`src/rtl/mem_rd_sched_pkg.sv`:
```
// Shared types and helpers for the round-robin MEM burst read scheduler.
package mem_rd_sched_pkg;

  typedef enum logic [1:0] {
    ST_IDLE  = 2'd0,
    ST_BURST = 2'd1,
    ST_DRAIN = 2'd2
  } state_e;

  // Distance of requester i behind the round-robin pointer: ptr+1 -> 0, ptr -> n-1.
  function automatic int rr_dist(input int i, input int ptr, input int n);
    return (i > ptr) ? (i - ptr - 1) : (i + n - ptr - 1);
  endfunction

endpackage

```
`src/rtl/mem_rd_sched_rr_arbiter.sv`:
```
// Combinational round-robin pick: the requester closest after ptr_i wins.
module mem_rd_sched_rr_arbiter
  import mem_rd_sched_pkg::*;
#(
  parameter int NUM_REQ     = 4,
  parameter int LOG_NUM_REQ = 2
) (
  input  logic [NUM_REQ-1:0]     req_i,
  input  logic [LOG_NUM_REQ-1:0] ptr_i,
  output logic [NUM_REQ-1:0]     gnt_o,
  output logic [LOG_NUM_REQ-1:0] idx_o,
  output logic                   valid_o
);

  always_comb begin
    int best_d;
    best_d = NUM_REQ;
    idx_o  = '0;
    for (int i = 0; i < NUM_REQ; i++) begin
      if (req_i[i] && (rr_dist(i, int'(ptr_i), NUM_REQ) < best_d)) begin
        best_d = rr_dist(i, int'(ptr_i), NUM_REQ);
        idx_o  = LOG_NUM_REQ'(i);
      end
    end
    valid_o = |req_i;
    gnt_o   = valid_o ? (NUM_REQ'(1) << idx_o) : '0;
  end

endmodule

```
`src/rtl/mem_rd_sched.sv`:
```
// Shares one MEM read port among NUM_REQ burst requesters, round-robin, one read per cycle.
// Handshake: req is held until a one-cycle ack; addr/len are latched on that ack, done pulses with the last word.
module mem_rd_sched
  import mem_rd_sched_pkg::*;
#(
  parameter int NUM_REQ         = 4,
  parameter int LOG_NUM_REQ     = 2,
  parameter int DATA_WIDTH      = 8,
  parameter int LOG_MAX_ADDRESS = 16,
  parameter int LEN_WIDTH       = 17
) (
  input  logic                                 clk,
  input  logic                                 rst,
  input  logic [NUM_REQ-1:0]                   req,
  input  logic [NUM_REQ*LOG_MAX_ADDRESS-1:0]   req_addr,
  input  logic [NUM_REQ*LEN_WIDTH-1:0]         req_len,
  output logic [NUM_REQ-1:0]                   ack,
  output logic [NUM_REQ-1:0]                   done,
  output logic [NUM_REQ-1:0]                   rd_valid,
  output logic [DATA_WIDTH-1:0]                rd_data,
  output logic                                 busy,
  output logic [LOG_MAX_ADDRESS-1:0]           mem_addr,
  output logic                                 mem_read,
  input  logic [DATA_WIDTH-1:0]                mem_data,
  input  logic                                 mem_valid,
  output state_e                               dbg_state
);

  state_e                     state_q, state_d;
  logic [LOG_NUM_REQ-1:0]     owner_q, owner_d;
  logic [LOG_NUM_REQ-1:0]     rr_ptr_q, rr_ptr_d;
  logic [LOG_MAX_ADDRESS-1:0] addr_q, addr_d;
  logic [LEN_WIDTH-1:0]       remain_q, remain_d;

  logic [NUM_REQ-1:0]         gnt_oh;
  logic [LOG_NUM_REQ-1:0]     gnt_idx;
  logic                       gnt_any;
  logic [LOG_MAX_ADDRESS-1:0] gnt_addr;
  logic [LEN_WIDTH-1:0]       gnt_len;
  logic [NUM_REQ-1:0]         owner_oh;

  mem_rd_sched_rr_arbiter #(
    .NUM_REQ    (NUM_REQ),
    .LOG_NUM_REQ(LOG_NUM_REQ)
  ) u_arb (
    .req_i  (req),
    .ptr_i  (rr_ptr_q),
    .gnt_o  (gnt_oh),
    .idx_o  (gnt_idx),
    .valid_o(gnt_any)
  );

  always_comb begin
    gnt_addr = '0;
    gnt_len  = '0;
    owner_oh = '0;
    for (int i = 0; i < NUM_REQ; i++) begin
      if (gnt_idx == LOG_NUM_REQ'(i)) begin
        gnt_addr = req_addr[i*LOG_MAX_ADDRESS +: LOG_MAX_ADDRESS];
        gnt_len  = req_len[i*LEN_WIDTH +: LEN_WIDTH];
      end
      owner_oh[i] = (owner_q == LOG_NUM_REQ'(i));
    end
  end

  always_ff @(posedge clk or negedge rst) begin
    if (!rst) begin
      state_q  <= ST_IDLE;
      owner_q  <= '0;
      rr_ptr_q <= LOG_NUM_REQ'(NUM_REQ - 1);
      addr_q   <= '0;
      remain_q <= '0;
    end else begin
      state_q  <= state_d;
      owner_q  <= owner_d;
      rr_ptr_q <= rr_ptr_d;
      addr_q   <= addr_d;
      remain_q <= remain_d;
    end
  end

  // ack is gated by rst so a held req cannot pulse ack while the block is in reset.
  always_comb begin
    state_d  = state_q;
    owner_d  = owner_q;
    rr_ptr_d = rr_ptr_q;
    addr_d   = addr_q;
    remain_d = remain_q;
    ack      = '0;
    done     = '0;
    mem_read = 1'b0;
    mem_addr = '0;
    unique case (state_q)
      ST_IDLE: begin
        if (gnt_any && rst) begin
          ack      = gnt_oh;
          owner_d  = gnt_idx;
          rr_ptr_d = gnt_idx;
          addr_d   = gnt_addr;
          remain_d = gnt_len;
          state_d  = (gnt_len == '0) ? ST_DRAIN : ST_BURST;
        end
      end
      ST_BURST: begin
        mem_read = 1'b1;
        mem_addr = addr_q;
        addr_d   = addr_q + LOG_MAX_ADDRESS'(1);
        remain_d = remain_q - LEN_WIDTH'(1);
        if (remain_q == LEN_WIDTH'(1)) state_d = ST_DRAIN;
      end
      ST_DRAIN: begin
        done    = owner_oh;
        state_d = ST_IDLE;
      end
      default: state_d = ST_IDLE;
    endcase
  end

  // Words returning in IDLE belong to an aborted burst and are dropped.
  always_comb begin
    rd_valid = '0;
    if (mem_valid && (state_q == ST_BURST || state_q == ST_DRAIN)) rd_valid = owner_oh;
  end

  assign rd_data   = mem_data;
  assign busy      = (state_q != ST_IDLE);
  assign dbg_state = state_q;

endmodule

```
`config.mk`:
```
export PLATFORM = asap7
export DESIGN_NAME = mem_rd_sched
export DESIGN_NICKNAME = d
export VERILOG_FILES = /design/src/rtl/mem_rd_sched_pkg.sv /design/src/rtl/mem_rd_sched_rr_arbiter.sv /design/src/rtl/mem_rd_sched.sv
export SDC_FILE = /design/constraint.sdc
export NUM_CORES = 1
export LEC_CHECK = 0
export BUFFER_PORTS_ARGS = -buffer_cell BUFx4_ASAP7_75t_R
export CORE_MARGIN = 2.5
export CORE_UTILIZATION = 53
export CORNER = BC
export CTS_CLUSTER_DIAMETER = 15
export DETAILED_ROUTE_END_ITERATION = 10
export HOLD_SLACK_MARGIN = 12.0
export PLACE_DENSITY = 0.91
export SLEW_MARGIN = 20
export SYNTH_ARGS = -nofsm -noshare
export SYNTH_HDL_FRONTEND = slang
export SYNTH_SLANG_ARGS = --single-unit
```
`constraint.sdc`:
```
# times in ps, capacitances in fF
create_clock -name clk -period 540 [get_ports clk]
set_input_delay 0 -clock clk [delete_from_list [all_inputs] [get_ports clk]]
set_output_delay 0 -clock clk [all_outputs]
set_load 2 [all_outputs]
```
`asap7_excerpts/config.mk`:
```
# From asap7/config.mk (excerpt)
# The design's config.mk overrides what is set with ?=.
export DONT_USE_CELLS          = *x1p*_ASAP7* *xp*_ASAP7*
export DONT_USE_CELLS          += SDF* ICG*
export IO_PLACER_H             ?= M4
export IO_PLACER_V             ?= M5
export MIN_ROUTING_LAYER       ?= M2
export MIN_CLK_ROUTING_LAYER   ?= M4
export MAX_ROUTING_LAYER       ?= M7
```
`asap7_excerpts/tech.lef`:
```
# From asap7/lef/asap7_tech_1x_201209.lef (excerpt)
LAYER M2
  TYPE ROUTING ;
  DIRECTION HORIZONTAL ;
  WIDTH 0.018 ;
  PITCH 0.045 0.036 ;
END M2
LAYER M3
  TYPE ROUTING ;
  DIRECTION VERTICAL ;
  PITCH 0.036 ;
  WIDTH 0.018 ;
END M3
LAYER M4
  TYPE ROUTING ;
  DIRECTION HORIZONTAL ;
  PITCH 0.048 ;
  WIDTH 0.024 ;
END M4
LAYER M5
  TYPE ROUTING ;
  DIRECTION VERTICAL ;
  PITCH 0.048 ;
  WIDTH 0.024 ;
END M5
LAYER M6
  TYPE ROUTING ;
  DIRECTION HORIZONTAL ;
  PITCH 0.064 ;
  WIDTH 0.032 ;
END M6
LAYER M7
  TYPE ROUTING ;
  DIRECTION VERTICAL ;
  PITCH 0.064 ;
  WIDTH 0.032 ;
  TYPE ROUTING ;
  DIRECTION VERTICAL ;
END M7
# From asap7/lef/asap7sc7p5t_28_R_1x_220121a.lef (excerpt)
SITE asap7sc7p5t
  CLASS CORE ;
  SIZE 0.054 BY 0.270 ;
END asap7sc7p5t
```
`asap7_excerpts/setRC.tcl`:
```
# From asap7/setRC.tcl (excerpt)
# Resistance in kohm and capacitance in fF, per um of wire. Final timing uses extracted values instead.
set_layer_rc -layer M2 -resistance 4.62311E-02 -capacitance 1.84542E-01
set_layer_rc -layer M3 -resistance 3.63251E-02 -capacitance 1.53955E-01
set_layer_rc -layer M4 -resistance 2.03083E-02 -capacitance 1.89434E-01
set_layer_rc -layer M5 -resistance 1.93005E-02 -capacitance 1.71593E-01
set_layer_rc -layer M6 -resistance 1.18619E-02 -capacitance 1.76146E-01
set_layer_rc -layer M7 -resistance 1.25311E-02 -capacitance 1.47030E-01
set_wire_rc -signal -resistance 3.23151E-02 -capacitance 1.73323E-01
set_wire_rc -clock -resistance 5.13971E-02 -capacitance 1.44549E-01
```
`asap7_excerpts/cells.lib`:
```
/* An excerpt, not the whole library; the values are those that the flow read. It holds, for a
   selection of cell families, the type with the most total area after synthesis of the first run.
   Some cells of the worst setup path after synthesis of the first run are included. Delay tables
   are given for some arcs of that path, cut to the rows and columns near its slews and loads. Of an
   arc's conditions, only those that set its delay on the path are kept. Units and nominal
   conditions, the same in each file, are given once. Everything else is left out. */
/* asap7/lib/NLDM/asap7sc7p5t_AO_RVT_FF_nldm_211120.lib.gz */
library (asap7sc7p5t_AO_RVT_FF_nldm_211120) {
  delay_model : table_lookup;
  capacitive_load_unit (1,ff);
  leakage_power_unit : "1pW";
  time_unit : "1ps";
  voltage_unit : "1V";
  nom_temperature : 0;
  nom_voltage : 0.77;
  operating_conditions (PVT_0P77V_0C) {
    process : 1;
    temperature : 0;
    voltage : 0.77;
  }
  cell (AO21x1_ASAP7_75t_R) {
    area : 0.08748;
    leakage_power () {
      value : 82.0151;
    }
    pin (Y) {
      direction : output;
      function : "(A1 * A2) + (B)";
    }
    pin (A1) {
      direction : input;
      capacitance : 0.620008;
    }
    pin (A2) {
      direction : input;
      capacitance : 0.634173;
    }
    pin (B) {
      direction : input;
      capacitance : 0.634463;
    }
  }
}
/* asap7/lib/NLDM/asap7sc7p5t_INVBUF_RVT_FF_nldm_220122.lib.gz */
library (asap7sc7p5t_INVBUF_RVT_FF_nldm_211120) {
  lu_table_template (delay_template_7x7_x1) {
    variable_1 : input_net_transition;
    variable_2 : total_output_net_capacitance;
  }
  cell (BUFx2_ASAP7_75t_R) {
    area : 0.0729;
    leakage_power () {
      value : 86.9786;
    }
    pin (Y) {
      direction : output;
      function : "A";
    }
    pin (A) {
      direction : input;
      capacitance : 0.577042;
    }
  }
  cell (BUFx3_ASAP7_75t_R) {
    area : 0.08748;
    pin (Y) {
      direction : output;
      function : "A";
      timing () {
        related_pin : "A";
        timing_sense : positive_unate;
        timing_type : combinational;
        cell_fall (delay_template_7x7_x1) {
          index_1 ("5, 10");
          index_2 ("2.88, 5.76, 11.52");
          values ( \
            "13.7857, 16.5021, 21.2998", \
            "15.4008, 18.1104, 22.91" \
          );
        }
      }
    }
    pin (A) {
      direction : input;
      capacitance : 0.693513;
    }
  }
  cell (INVx1_ASAP7_75t_R) {
    area : 0.04374;
    pin (Y) {
      direction : output;
      function : "!A";
      timing () {
        related_pin : "A";
        timing_sense : negative_unate;
        timing_type : combinational;
        cell_fall (delay_template_7x7_x1) {
          index_1 ("10, 20, 40");
          index_2 ("2.88, 5.76");
          values ( \
            "11.3697, 17.9746", \
            "14.3589, 21.2492", \
            "18.6943, 27.2499" \
          );
        }
      }
    }
    pin (A) {
      direction : input;
      capacitance : 0.683716;
    }
  }
}
/* asap7/lib/NLDM/asap7sc7p5t_OA_RVT_FF_nldm_211120.lib.gz */
library (asap7sc7p5t_OA_RVT_FF_nldm_211120) {
  lu_table_template (delay_template_7x7_x1) {
    variable_1 : input_net_transition;
    variable_2 : total_output_net_capacitance;
  }
  cell (OA211x2_ASAP7_75t_R) {
    area : 0.11664;
    pin (Y) {
      direction : output;
      function : "(A1 * B * C) + (A2 * B * C)";
      timing () {
        related_pin : "B";
        timing_sense : positive_unate;
        timing_type : combinational;
        when : "(A1 * A2 * C)";
        cell_fall (delay_template_7x7_x1) {
          index_1 ("5, 10, 20");
          index_2 ("1.44, 2.88");
          values ( \
            "25.5709, 28.4498", \
            "27.1545, 30.0301", \
            "30.2822, 33.1619" \
          );
        }
      }
    }
    pin (A1) {
      direction : input;
      capacitance : 0.541166;
    }
    pin (A2) {
      direction : input;
      capacitance : 0.570419;
    }
    pin (B) {
      direction : input;
      capacitance : 0.437017;
    }
    pin (C) {
      direction : input;
      capacitance : 0.447261;
    }
  }
}
/* asap7/lib/NLDM/asap7sc7p5t_SIMPLE_RVT_FF_nldm_211120.lib.gz */
library (asap7sc7p5t_SIMPLE_RVT_FF_nldm_250407) {
  cell (AND3x1_ASAP7_75t_R) {
    area : 0.08748;
    cell_leakage_power : 64.4823;
    leakage_power () {
      value : 64.4823;
    }
    pin (Y) {
      direction : output;
      function : "(A * B * C)";
    }
    pin (A) {
      direction : input;
      capacitance : 0.653322;
    }
    pin (B) {
      direction : input;
      capacitance : 0.612447;
    }
    pin (C) {
      direction : input;
      capacitance : 0.645417;
    }
  }
}
/* asap7/lib/NLDM/asap7sc7p5t_SEQ_RVT_FF_nldm_220123.lib */
library (asap7sc7p5t_SEQ_RVT_FF_nldm_220123) {
  lu_table_template (delay_template_7x7) {
    variable_1 : input_net_transition;
    variable_2 : total_output_net_capacitance;
  }
  cell (DFFASRHQNx1_ASAP7_75t_R) {
    area : 0.37908;
    leakage_power () {
      value : 190.671;
    }
    pin (QN) {
      direction : output;
      function : "IQN";
      timing () {
        related_pin : "CLK";
        timing_sense : non_unate;
        timing_type : rising_edge;
        cell_rise (delay_template_7x7) {
          index_1 ("5, 10, 20");
          index_2 ("1.44, 2.88, 5.76, 11.52");
          values ( \
            "40.4758, 46.3054, 55.9834, 72.4464", \
            "42.001, 47.8334, 57.5094, 74.0094", \
            "44.7092, 50.5411, 60.2201, 76.7139" \
          );
        }
      }
    }
    pin (CLK) {
      direction : input;
      capacitance : 0.503152;
    }
    pin (D) {
      direction : input;
      capacitance : 0.623429;
    }
    pin (RESETN) {
      direction : input;
      capacitance : 0.802909;
    }
    pin (SETN) {
      direction : input;
      capacitance : 1.16446;
    }
    ff (IQN,IQNN) {
      clear : "!SETN";
      clocked_on : "CLK";
      next_state : "!D";
      preset : "!RESETN";
    }
  }
}
```
## Use of the excerpt's cells after synthesis of the first run

Cells by type:

| library cell | number | area (um^2) |
|---|---|---|
| DFFASRHQNx1 | 39 | 14.784 |
| AO21x1 | 52 | 4.549 |
| AND3x1 | 31 | 2.712 |
| BUFx2 | 37 | 2.697 |
| INVx1 | 25 | 1.094 |
| OA211x2 | 8 | 0.933 |
| BUFx3 | 3 | 0.262 |
| types not in the excerpt (26) | 196 | 23.138 |
| total | 391 | 50.170 |

## Worst setup path after synthesis of the first run, arc by arc

OpenSTA, ideal clock, no wires.

| launch | value |
|---|---|
| path kind | flip-flop to flip-flop |
| launch clock arrival | 0.0 ps |

Arc by arc:

| library cell | arc | edges | slew at the input (ps) | fanout | load (fF) | arc delay (ps) | arrival at the output (ps) |
|---|---|---|---|---|---|---|---|
| DFFASRHQNx1 | CLK -> QN | rise -> rise | 0.0 | 6 | 4.42 | 50.0 | 50.0 |
| INVx1 | A -> Y | rise -> fall | 36.2 | 5 | 3.69 | 20.2 | 70.1 |
| AO21x1 | A1 -> Y | fall -> fall | 25.6 | 1 | 0.43 | 18.9 | 89.1 |
| OA211x2 | B -> Y | fall -> fall | 6.3 | 1 | 0.69 | 24.5 | 113.5 |
| BUFx3 | A -> Y | fall -> fall | 9.4 | 8 | 4.79 | 17.0 | 130.5 |
| AO222x2 | B1 -> Y | fall -> fall | 11.2 | 1 | 0.63 | 29.1 | 159.7 |
| AO21x1 | B -> Y | fall -> fall | 9.2 | 2 | 1.01 | 16.8 | 176.5 |
| OR5x1 | D -> Y | fall -> fall | 8.5 | 1 | 0.63 | 31.3 | 207.7 |
| OR4x1 | D -> Y | fall -> fall | 10.8 | 2 | 1.63 | 29.9 | 237.7 |
| AOI211x1 | A2 -> Y | fall -> rise | 14.6 | 1 | 0.62 | 10.6 | 248.3 |

| at the end point | value |
|---|---|
| arrival time | 248.3 ps |
| data required time | 524.5 ps |
| path slack | 276.2 ps |

==> qor.csv, run 1 <==
metric,value,unit
drive_above_1_share,52.6,%
die_w,14.7,um
ys.flop_type,DFFASRHQNx1,
crit_required,578,ps
root_buffer,BUFx2,
synth.top_cell.area_share,29.5,%
crit_end,addr_q[9],
cts-resized-gates,0,
cts_made_buffers,5,
slew_viol_final,0,
clkTransAtPathRegs,28,ps
wl_m3,901,um
r2r_start,dbg_state[0],
post-cts-setup-buffer-count,0,
yosysUniqueCellTypes,33,
worstMarginPinSlew,197,ps
synth_area_leaders,"DFFASRHQNx1 (29%), AO21x1 (9.1%), AO222x2 (8.4%)",
final.setup.tns,0,ps
yosysTopAreaCell,DFFASRHQNx1,
maxCapViolCount,0,
hp-class,input pin to flip-flop,
yosysWarnings,1,
vdd_drop_max,5850,uV
end_kind,flip-flop,
via_per_inst,7.71,
crit_start,dbg_state[0],
leakagePower,40.9,nW
core,91.3,um2
grt_pass1_vias,5367,
syn_area_per_cell,0.128,um2
start_kind,flip-flop,
drc,0,
io_pins,187,
vias,5631,
diodes,0,
dr_wl_m4,414,um
cts_sinks,39,
nFillCells,401,
gp_congestion,0.583,
power.total,1.07,mW
grt_max_degree,42,
ys_seq_elements,39,
cellPowerDensity,14100,nW/um2
nNetsFinal,806,
numPortBuffers,170,
layout_commonest_cell,BUFx4,
gr-total-overflow,0,
crit_arrival,420,ps
fin_crit_sh,70.7,%
wirelength,2010,um
fin_crit,382,ps
synth_cells,391,
drtPass1Iterations,4,
start_util,54.9,%
synth_area,50.2,um2
rsz0062_at_grt,false,
design.die.area,217,um2
dieHeight,14.7,um
place_hpwl,1450,um
async_flop_share,100,%
mostFrequentLayoutCells,"BUFx4 (170), BUFx2 (99), AO21x1 (52)",
clk_latency,41,ps
cts_tree,built,
timing.rr.end,addr_q[9],
yosysSeqAreaShare,29.5,%
syn_to_final_growth,51.4,%
hold_viol,0,
drtIter0Drc,247,
rows,35,
h-tree-depth,2,
wl_per_cell,2.75,um
gr-usage-all-layers,10.8,%
status,"finished, final reports clean",
max_freq,2.62,GHz
wl_m2,488,um
relSlewSlack,38.4,%
reg2regPathDepth,7,
worstSetupPathType,flip-flop to flip-flop,
top_layer_used,M5,
setup_viol_count_final,0,
r2r_setup_slack,158,ps
cp_max_fo,37,
cts.path.max_buffers,2,
grt_pass1_wl,2960,um
clock_skew,3.97,ps
drtAntennaViolNets,0,
[layout make-up]
cell class,count,area [um2],area share (%)
tap,70,2.04,2.69
tie,39,1.71,2.25
inverter,26,1.15,1.52
clock buffer,8,1.06,1.40
multi-input combinational,282,30.8,40.5
sequential,39,14.8,19.5
timing repair buffer,266,24.4,32.2
[Yosys cell counts (all sizes together) (2+ instances only)]
| cell | count |
|---|---|
| BUF | 43 |
| OA211 | 8 |
| DFFASRHQN | 39 |
| OAI21 | 10 |
| OR4 | 9 |
| AO32 | 3 |
| AND3 | 31 |
| AOI21 | 13 |
| OA22 | 3 |
| AOI22 | 4 |
| AO21 | 53 |
| OR3 | 17 |
| INV | 26 |
| AO222 | 24 |
| AND4 | 5 |
| NAND2 | 13 |
| OA21 | 18 |
| OR5 | 2 |
| AO221 | 24 |
| AND2 | 10 |
| OR2 | 6 |
| NOR2 | 15 |
| AO22 | 8 |
| AND5 | 3 |
[metal layers]
layer,track usage (%),up-vias
M1,-,2012
M2,18.9,2817
M3,20.8,670
M4,7.70,132
M5,6.16,0
M6,0,0
M7,0,-
[worst min-delay path by stage]
stage	start	endpoint	cells past startpoint
after CTS	req_len[46]	remain_q[12]	4
after detailed placement	mem_data[0]	rd_data[0]	0
after global routing	req_len[36]	remain_q[2]	4
after floorplan	rst	rr_ptr_q[0]	0
final	req_len[36]	remain_q[2]	4
after global placement	mem_data[0]	rd_data[0]	0
[cell families (layout without fill, tap and decap cells)]
logic type	Yosys count	in the layout	synth area share, %
AOI/OAI and AO/OA	170	170	40.9
other	1	39	0.0872
DFF	39	39	29.5
and+or+nand+nor	112	112	20.4
buffers and inverters	69	300	9.07
[repair_timing]
item | 4_1_cts | 5_1_grt
endpoints found under the setup margin | 0 | 0
hold endpoints to repair | 81 | 2
hold buffers | 92 | 2
[power by group]
group	internal [mW]	switching (mW)
combinational	0.385	0.328
sequential	0.186	0.0831
clock	0.0502	0.0389
total	0.621	0.450
[critical path, stage by stage (launching register included)]
cell         delay [ps]
DFFASRHQNx1          70
INVx2                28
NAND2x1              12
INVx1                86
NOR2x1               99
OR3x1                38
AO21x1               15
OA211x2              26
[through the flow]
step | area (um2) | std cells | worst slack, ps | util [%] | hold slack, ps
global placement | 67.9 | 627 | 175 | 74.3 | 0.0412
finish | 76.0 | 730 | 158 | 83.2 | 12.3
CTS | 75.8 | 728 | 166 | 83.0 | 12.2
floorplan | 51.8 | 429 | 276 | - | -25.8
global route | 76.0 | 730 | 148 | 83.2 | 12.1
detailed placement | 68.1 | 628 | 172 | 74.5 | 0.0412
[flip-flops by register name, summed over array words and instances, names as in the netlist]
name	flops
dbg_state	2
addr_q	16
remain_q	17
owner_q	2
rr_ptr_q	2
Power figures use the tool's default switching activity.
==> run 2, diff against run 1 <==
--- a/config.mk
+++ b/config.mk
@@ -5,14 +5,15 @@
 export SDC_FILE = /design/constraint.sdc
 export NUM_CORES = 1
 export LEC_CHECK = 0
+export ABC_AREA = 1
 export BUFFER_PORTS_ARGS = -buffer_cell BUFx4_ASAP7_75t_R
 export CORE_MARGIN = 2.5
-export CORE_UTILIZATION = 53
+export CORE_UTILIZATION = 52
 export CORNER = BC
 export CTS_CLUSTER_DIAMETER = 15
 export DETAILED_ROUTE_END_ITERATION = 10
 export HOLD_SLACK_MARGIN = 12.0
-export PLACE_DENSITY = 0.91
+export PLACE_DENSITY = 0.85
 export SLEW_MARGIN = 20
 export SYNTH_ARGS = -nofsm -noshare
 export SYNTH_HDL_FRONTEND = slang
==> constraint.sdc (replaced) <==
# times in ps, capacitances in fF
create_clock -name clk -period 370 [get_ports clk]
set_input_delay 0 -clock clk [delete_from_list [all_inputs] [get_ports clk]]
set_output_delay 0 -clock clk [all_outputs]
set_load 2 [all_outputs]
==> qor.csv, run 2 <==
metric,value,unit
async_flop_share,100,%
leakagePower,57.4,nW
diodes,0,
design.die.area,264,um2
yosysUniqueCellTypes,38,
hold_depth,5,
largest_reg_flops,17,
worstMarginPinSlew,159,ps
min-delay-start,req_addr[11],
instances_no_fill,954,
synth_area,65.6,um2
reg.largest.list,"remain_q (17), addr_q (16)",
yosysTopAreaCell,DFFASRHQNx1,
syn_to_final_growth,45.1,%
die_w,16.2,um
place_hpwl,1710,um
start_kind,flip-flop,
rsz0062_at_grt,false,
crit_arrival,385,ps
yosysMostFrequentCell,INVx1,
cts.path.max_buffers,2,
dieHeight,16.2,um
hold_viol,0,
cts_tree,built,
worstSetupPathType,flip-flop to flip-flop,
maxCapViolCount,0,
synth_common_cells,"INVx1 (76), NAND2x1 (75), OAI21x1 (58), NOR2x1 (47), DFFASRHQNx1 (39)",
gr-usage-all-layers,9.84,%
cts_sinks,39,
core,121,um2
relSlewSlack,50.3,%
reg2regPathDepth,13,
root_buffer,BUFx4,
syn_area_per_cell,0.119,um2
h-tree-depth,2,
end_kind,flip-flop,
grt_pass1_wl,3320,um
clk_latency,44,ps
wirelength,2220,um
gr-total-overflow,0,
mostFrequentLayoutCells,"BUFx4 (175), BUFx2 (134), INVx1 (76)",
rows,40,
start_util,54.4,%
synth_area_leaders,"DFFASRHQNx1 (23%), OAI21x1 (10%), NAND2x1 (10%)",
final.setup.tns,0,ps
layout_commonest_cell,BUFx4,
slew_viol_final,0,
cp_max_fo,19,
hold_path_end,addr_q[11],
cpPeakStageDelay,74,ps
grt_max_degree,40,
numPortBuffers,170,
yosysWarnings,1,
largest-register,remain_q,
yosysSeqAreaShare,22.5,%
synth.top_cell.area_share,22.5,%
via_per_inst,6.78,
io_pins,187,
r2r_start,rr_ptr_q[1],
cellPowerDensity,10400,nW/um2
r2r_setup_slack,17,ps
crit_required,401,ps
wl_per_cell,2.33,um
ys_seq_elements,39,
clock_skew,3.09,ps
vias,6468,
synth_cells,551,
drive_above_1_share,44.2,%
clkTransAtPathRegs,19,ps
fin_crit,353,ps
drtAntennaViolNets,0,
dp.cells,812,
timing.rr.end,addr_q[6],
max_freq,2.83,GHz
ys.flop_type,DFFASRHQNx1,
setup_viol_count_final,0,
drtPass1Iterations,4,
cts_made_buffers,5,
gp_congestion,0.576,
status,"finished, final reports clean",
hp-class,input pin to flip-flop,
post-cts-setup-buffer-count,0,
cp_cell_sequence,NAND2x2 -> NOR2x2 -> NAND2x2 -> NAND2x2 -> OAI21x1 -> NAND3x2 -> INVx3 -> AOI221x1 -> BUFx2 -> AO21x1 -> BUFx2 -> OAI21x1 -> BUFx2,
fin_crit_sh,95.5,%
grt_pass1_vias,6142,
vdd_drop_max,5480,uV
drtIter0Drc,171,
nNetsFinal,1020,
cp_slowest_cell,DFFASRHQNx1,
drc,0,
run 2: power breakdown:
| part | internal [mW] | switching (mW) |
|---|---|---|
| Sequential | 0.215 | 0.0613 |
| Clock | 0.0485 | 0.0609 |
| Combinational | 0.335 | 0.270 |
run 2: stage by stage:
| stage | setup WS, ps | area (um2) | total power, mW | hold slack (ps) | utilization (%) |
|---|---|---|---|---|---|
| 2_1_floorplan | 99.8 | 67.3 | 0.654 | -25.8 | - |
| 3_3_place_gp | 46.8 | 84.6 | 0.785 | 0.0412 | 70.1 |
| 3_5_place_dp | 37.1 | 84.6 | 0.793 | 0.0412 | 70.1 |
| 4_1_cts | 10.2 | 95.2 | 0.985 | 12.2 | 78.9 |
| 5_1_grt | 6.70 | 95.3 | 1.02 | 12.1 | 78.9 |
| 6_report | 16.5 | 95.3 | 0.991 | 12.7 | 78.9 |
run 2: cell families (layout without fill, tap and decap cells):
logic type	count (synthesis)	count (layout)	synth area share, %
xor gates and xnor gates	17	17	4.18
and+or+nand+nor	227	227	35.3
DFF	39	39	22.5
buffers and inverters	117	402	10.4
AOI/OAI and AO/OA	150	150	27.5
other	1	39	0.0667
run 2: layout make-up:
class | count | area (um2)
clock buffer | 6 | 0.685
clock inverter | 2 | 0.190
fill | 570 | 25.5
inverter | 80 | 3.59
multi-input combinational | 394 | 44.0
sequential | 39 | 14.8
tap | 80 | 2.33
tie | 39 | 1.71
timing repair buffer | 314 | 28.0
run 2: layer usage:
metal | global-route usage [%] | routed length, um | share of wire [%]
M2 | 19.9 | 724 | 33
M3 | 18.7 | 987 | 44
M4 | 7.04 | 423 | 19
M5 | 2.52 | 87 | 3.9
M6 | 0 | 0 | 0
M7 | 0 | 0 | 0
run 2: timing repair:
item                       CTS  global route
hold endpoints to repair    79             0
setup endpoints to repair    0             3
resized for setup            0             2
hold buffers               134             0
run 2: worst max-delay path: cells and delay by family (launching register included):
kind	cells	cell delay (ps)
buf+inv	4	85
compound gates	4	71
simple gates	5	100
flops	1	74
run 2: worst max-delay path by stage:
stage / end / startpoint / slack (ps) / cells past startpoint
after CTS: addr_q[5] / rr_ptr_q[1] / 10 / 13
after global routing: addr_q[5] / rr_ptr_q[1] / 7 / 13
after floorplan: dbg_state[0] / rr_ptr_q[1] / 100 / 15
after global placement: addr_q[13] / rr_ptr_q[1] / 47 / 10
final: addr_q[6] / rr_ptr_q[1] / 17 / 13
after detailed placement: addr_q[13] / rr_ptr_q[1] / 37 / 10
==> run 3, diff against run 2 <==
--- a/config.mk
+++ b/config.mk
@@ -5,10 +5,9 @@
 export SDC_FILE = /design/constraint.sdc
 export NUM_CORES = 1
 export LEC_CHECK = 0
-export ABC_AREA = 1
 export BUFFER_PORTS_ARGS = -buffer_cell BUFx4_ASAP7_75t_R
 export CORE_MARGIN = 2.5
-export CORE_UTILIZATION = 52
+export CORE_UTILIZATION = 49
 export CORNER = BC
 export CTS_CLUSTER_DIAMETER = 15
 export DETAILED_ROUTE_END_ITERATION = 10
==> constraint.sdc (replaced) <==
# times in ps, capacitances in fF
create_clock -name clk -period 370 [get_ports clk]
set_input_delay 74 -clock clk [delete_from_list [all_inputs] [get_ports clk]]
set_output_delay 74 -clock clk [all_outputs]
set_load 2 [all_outputs]
==> qor.csv, run 3 (synthesized netlist as in run 1, its figures left out) <==
metric,value,unit
rows,36,
hp-class,flip-flop to flip-flop,
vdd_drop_max,6930,uV
via_per_inst,7.98,
cp_max_fo,23,
place_hpwl,1520,um
layout_commonest_cell,BUFx4,
p_clk_share,7.3,%
critPathTopFamily,compound AO/OA/AOI/OAI gates,
post-cts-setup-buffer-count,0,
cellPowerDensity,21000,nW/um2
critical_path_buf_inv_count,2,
fin_crit_sh,91.4,%
worstSetupPathType,flip-flop to output port,
power.internal,0.832,mW
status,"finished, final reports clean",
cpPeakStageDelay,71,ps
clk_latency,41,ps
fin_crit,338,ps
h-tree-depth,2,
cts_made_buffers,5,
gp_congestion,0.590,
cp_cell_sequence,AO21x1 -> OA21x2 -> OAI22x1 -> BUFx6f -> AND3x1 -> BUFx4,
nNetsFinal,720,
final.setup.tns,0,ps
cts.path.max_buffers,2,
reg.largest.list,"remain_q (17), addr_q (16)",
diodes,0,
largest_reg_flops,17,
end_kind,output port,
wl_m2,488,um
wl_m3,773,um
gr-total-overflow,0,
relSlewSlack,67.6,%
cts_sinks,39,
hold_viol,0,
grt_max_degree,42,
clkTransAtPathRegs,29,ps
mostFrequentLayoutCells,"BUFx4 (170), AO21x1 (52), DFFASRHQNx1 (39), TIEHIx1 (39), AND3x1 (31)",
numPortBuffers,170,
core,97.6,um2
vias,5157,
gr-usage-all-layers,9.29,%
grt_pass1_wl,2680,um
wl_per_cell,2.84,um
p_seq_share,26.3,%
cts-resized-gates,0,
design.die.area,229,um2
syn_to_final_growth,39.0,%
io_pins,187,
start_util,51.4,%
drtAntennaViolNets,0,
cp_slowest_cell,DFFASRHQNx1,
crit_arrival,264,ps
crit_required,296,ps
cts_tree,built,
drc,0,
drtIter0Drc,139,
slew_viol_final,0,
cts_hold_buf,0,
grt_pass1_vias,4807,
p_switching,0.631,mW
rsz0062_at_grt,false,
dr_wl_m4,381,um
drive_above_1_share,45.5,%
die_w,15.1,um
setup_viol_count_final,0,
power.total,1.46,mW
dieHeight,15.1,um
drtPass1Iterations,4,
root_buffer,BUFx2,
maxCapViolCount,0,
max_freq,2.96,GHz
clock_skew,4.15,ps
leakagePower,37.0,nW
wirelength,1830,um
p_sw_share,43.1,%
start_kind,flip-flop,
largest-register,remain_q,
worstMarginPinSlew,104,ps
pwr-share-comb,66.4,%
[run 3: routing by layer]
layer | GRT usage (%) | up-vias | share of wire [%]
M5 | 5.97 | 2 | 10
M7 | 0 | - | 0
M3 | 16.4 | 575 | 42
M6 | 0.0266 | 0 | 0
M2 | 16.9 | 2626 | 27
M4 | 7.05 | 114 | 21
M1 | - | 1840 | -
[run 3: final timing paths]
check                           cells past startpoint   startpoint      endpoint  slack (ps)
min in group asynchronous                           2          rst   remain_q[1]          58
worst min register to register                      1   addr_q[13]    addr_q[13]          43
worst max register to register                      9  rr_ptr_q[0]  dbg_state[1]          66
worst min-delay path                                1   addr_q[13]    addr_q[13]          43
max in group asynchronous                           2          rst   rr_ptr_q[0]         259
worst max-delay path                                6  rr_ptr_q[0]        ack[0]          32
[run 3: area by class of cell]
| class | instances | area, um2 |
|---|---|---|
| clock buffer | 7 | 0.773 |
| tie | 39 | 1.71 |
| multi-input combinational | 282 | 30.8 |
| tap | 72 | 2.10 |
| clock inverter | 1 | 0.0729 |
| inverter | 26 | 1.15 |
| timing repair buffer | 180 | 18.3 |
| sequential | 39 | 14.8 |
| fill | 536 | 27.9 |
[run 3: power groups by stage]
stage	registers [mW]	clock network (mW)	logic [mW]
floorplan	0.351	0	0.793
global placement	0.386	0	0.955
detailed placement	0.388	0	0.966
CTS	0.383	0.105	0.969
global route	0.391	0.109	1.01
finish	0.385	0.107	0.973
[run 3: worst reg2reg max path, delay by kind of cell (launching register included)]
| kind | cells | stage delay, ps |
|---|---|---|
| buffers and inverters | 1 | 29 |
| flip-flops | 1 | 71 |
| AND/OR/NAND/NOR | 2 | 58 |
| AO/OA/AOI/OAI | 6 | 133 |
[run 3: through the flow]
| step | hold WS, ps | std cells | instance area, um2 | setup slack [ps] | utilization [%] |
|---|---|---|---|---|---|
| final | 42.6 | 646 | 69.7 | 31.9 | 71.4 |
| after global routing | 44.1 | 646 | 69.7 | 21.5 | 71.4 |
| after CTS | 42.4 | 646 | 69.7 | 34.3 | 71.4 |
| after detailed placement | 42.2 | 638 | 68.9 | 48.0 | 70.5 |
| after global placement | 42.4 | 638 | 68.9 | 52.7 | 70.5 |
| after floorplan | 40.5 | 429 | 51.8 | 79.8 | - |
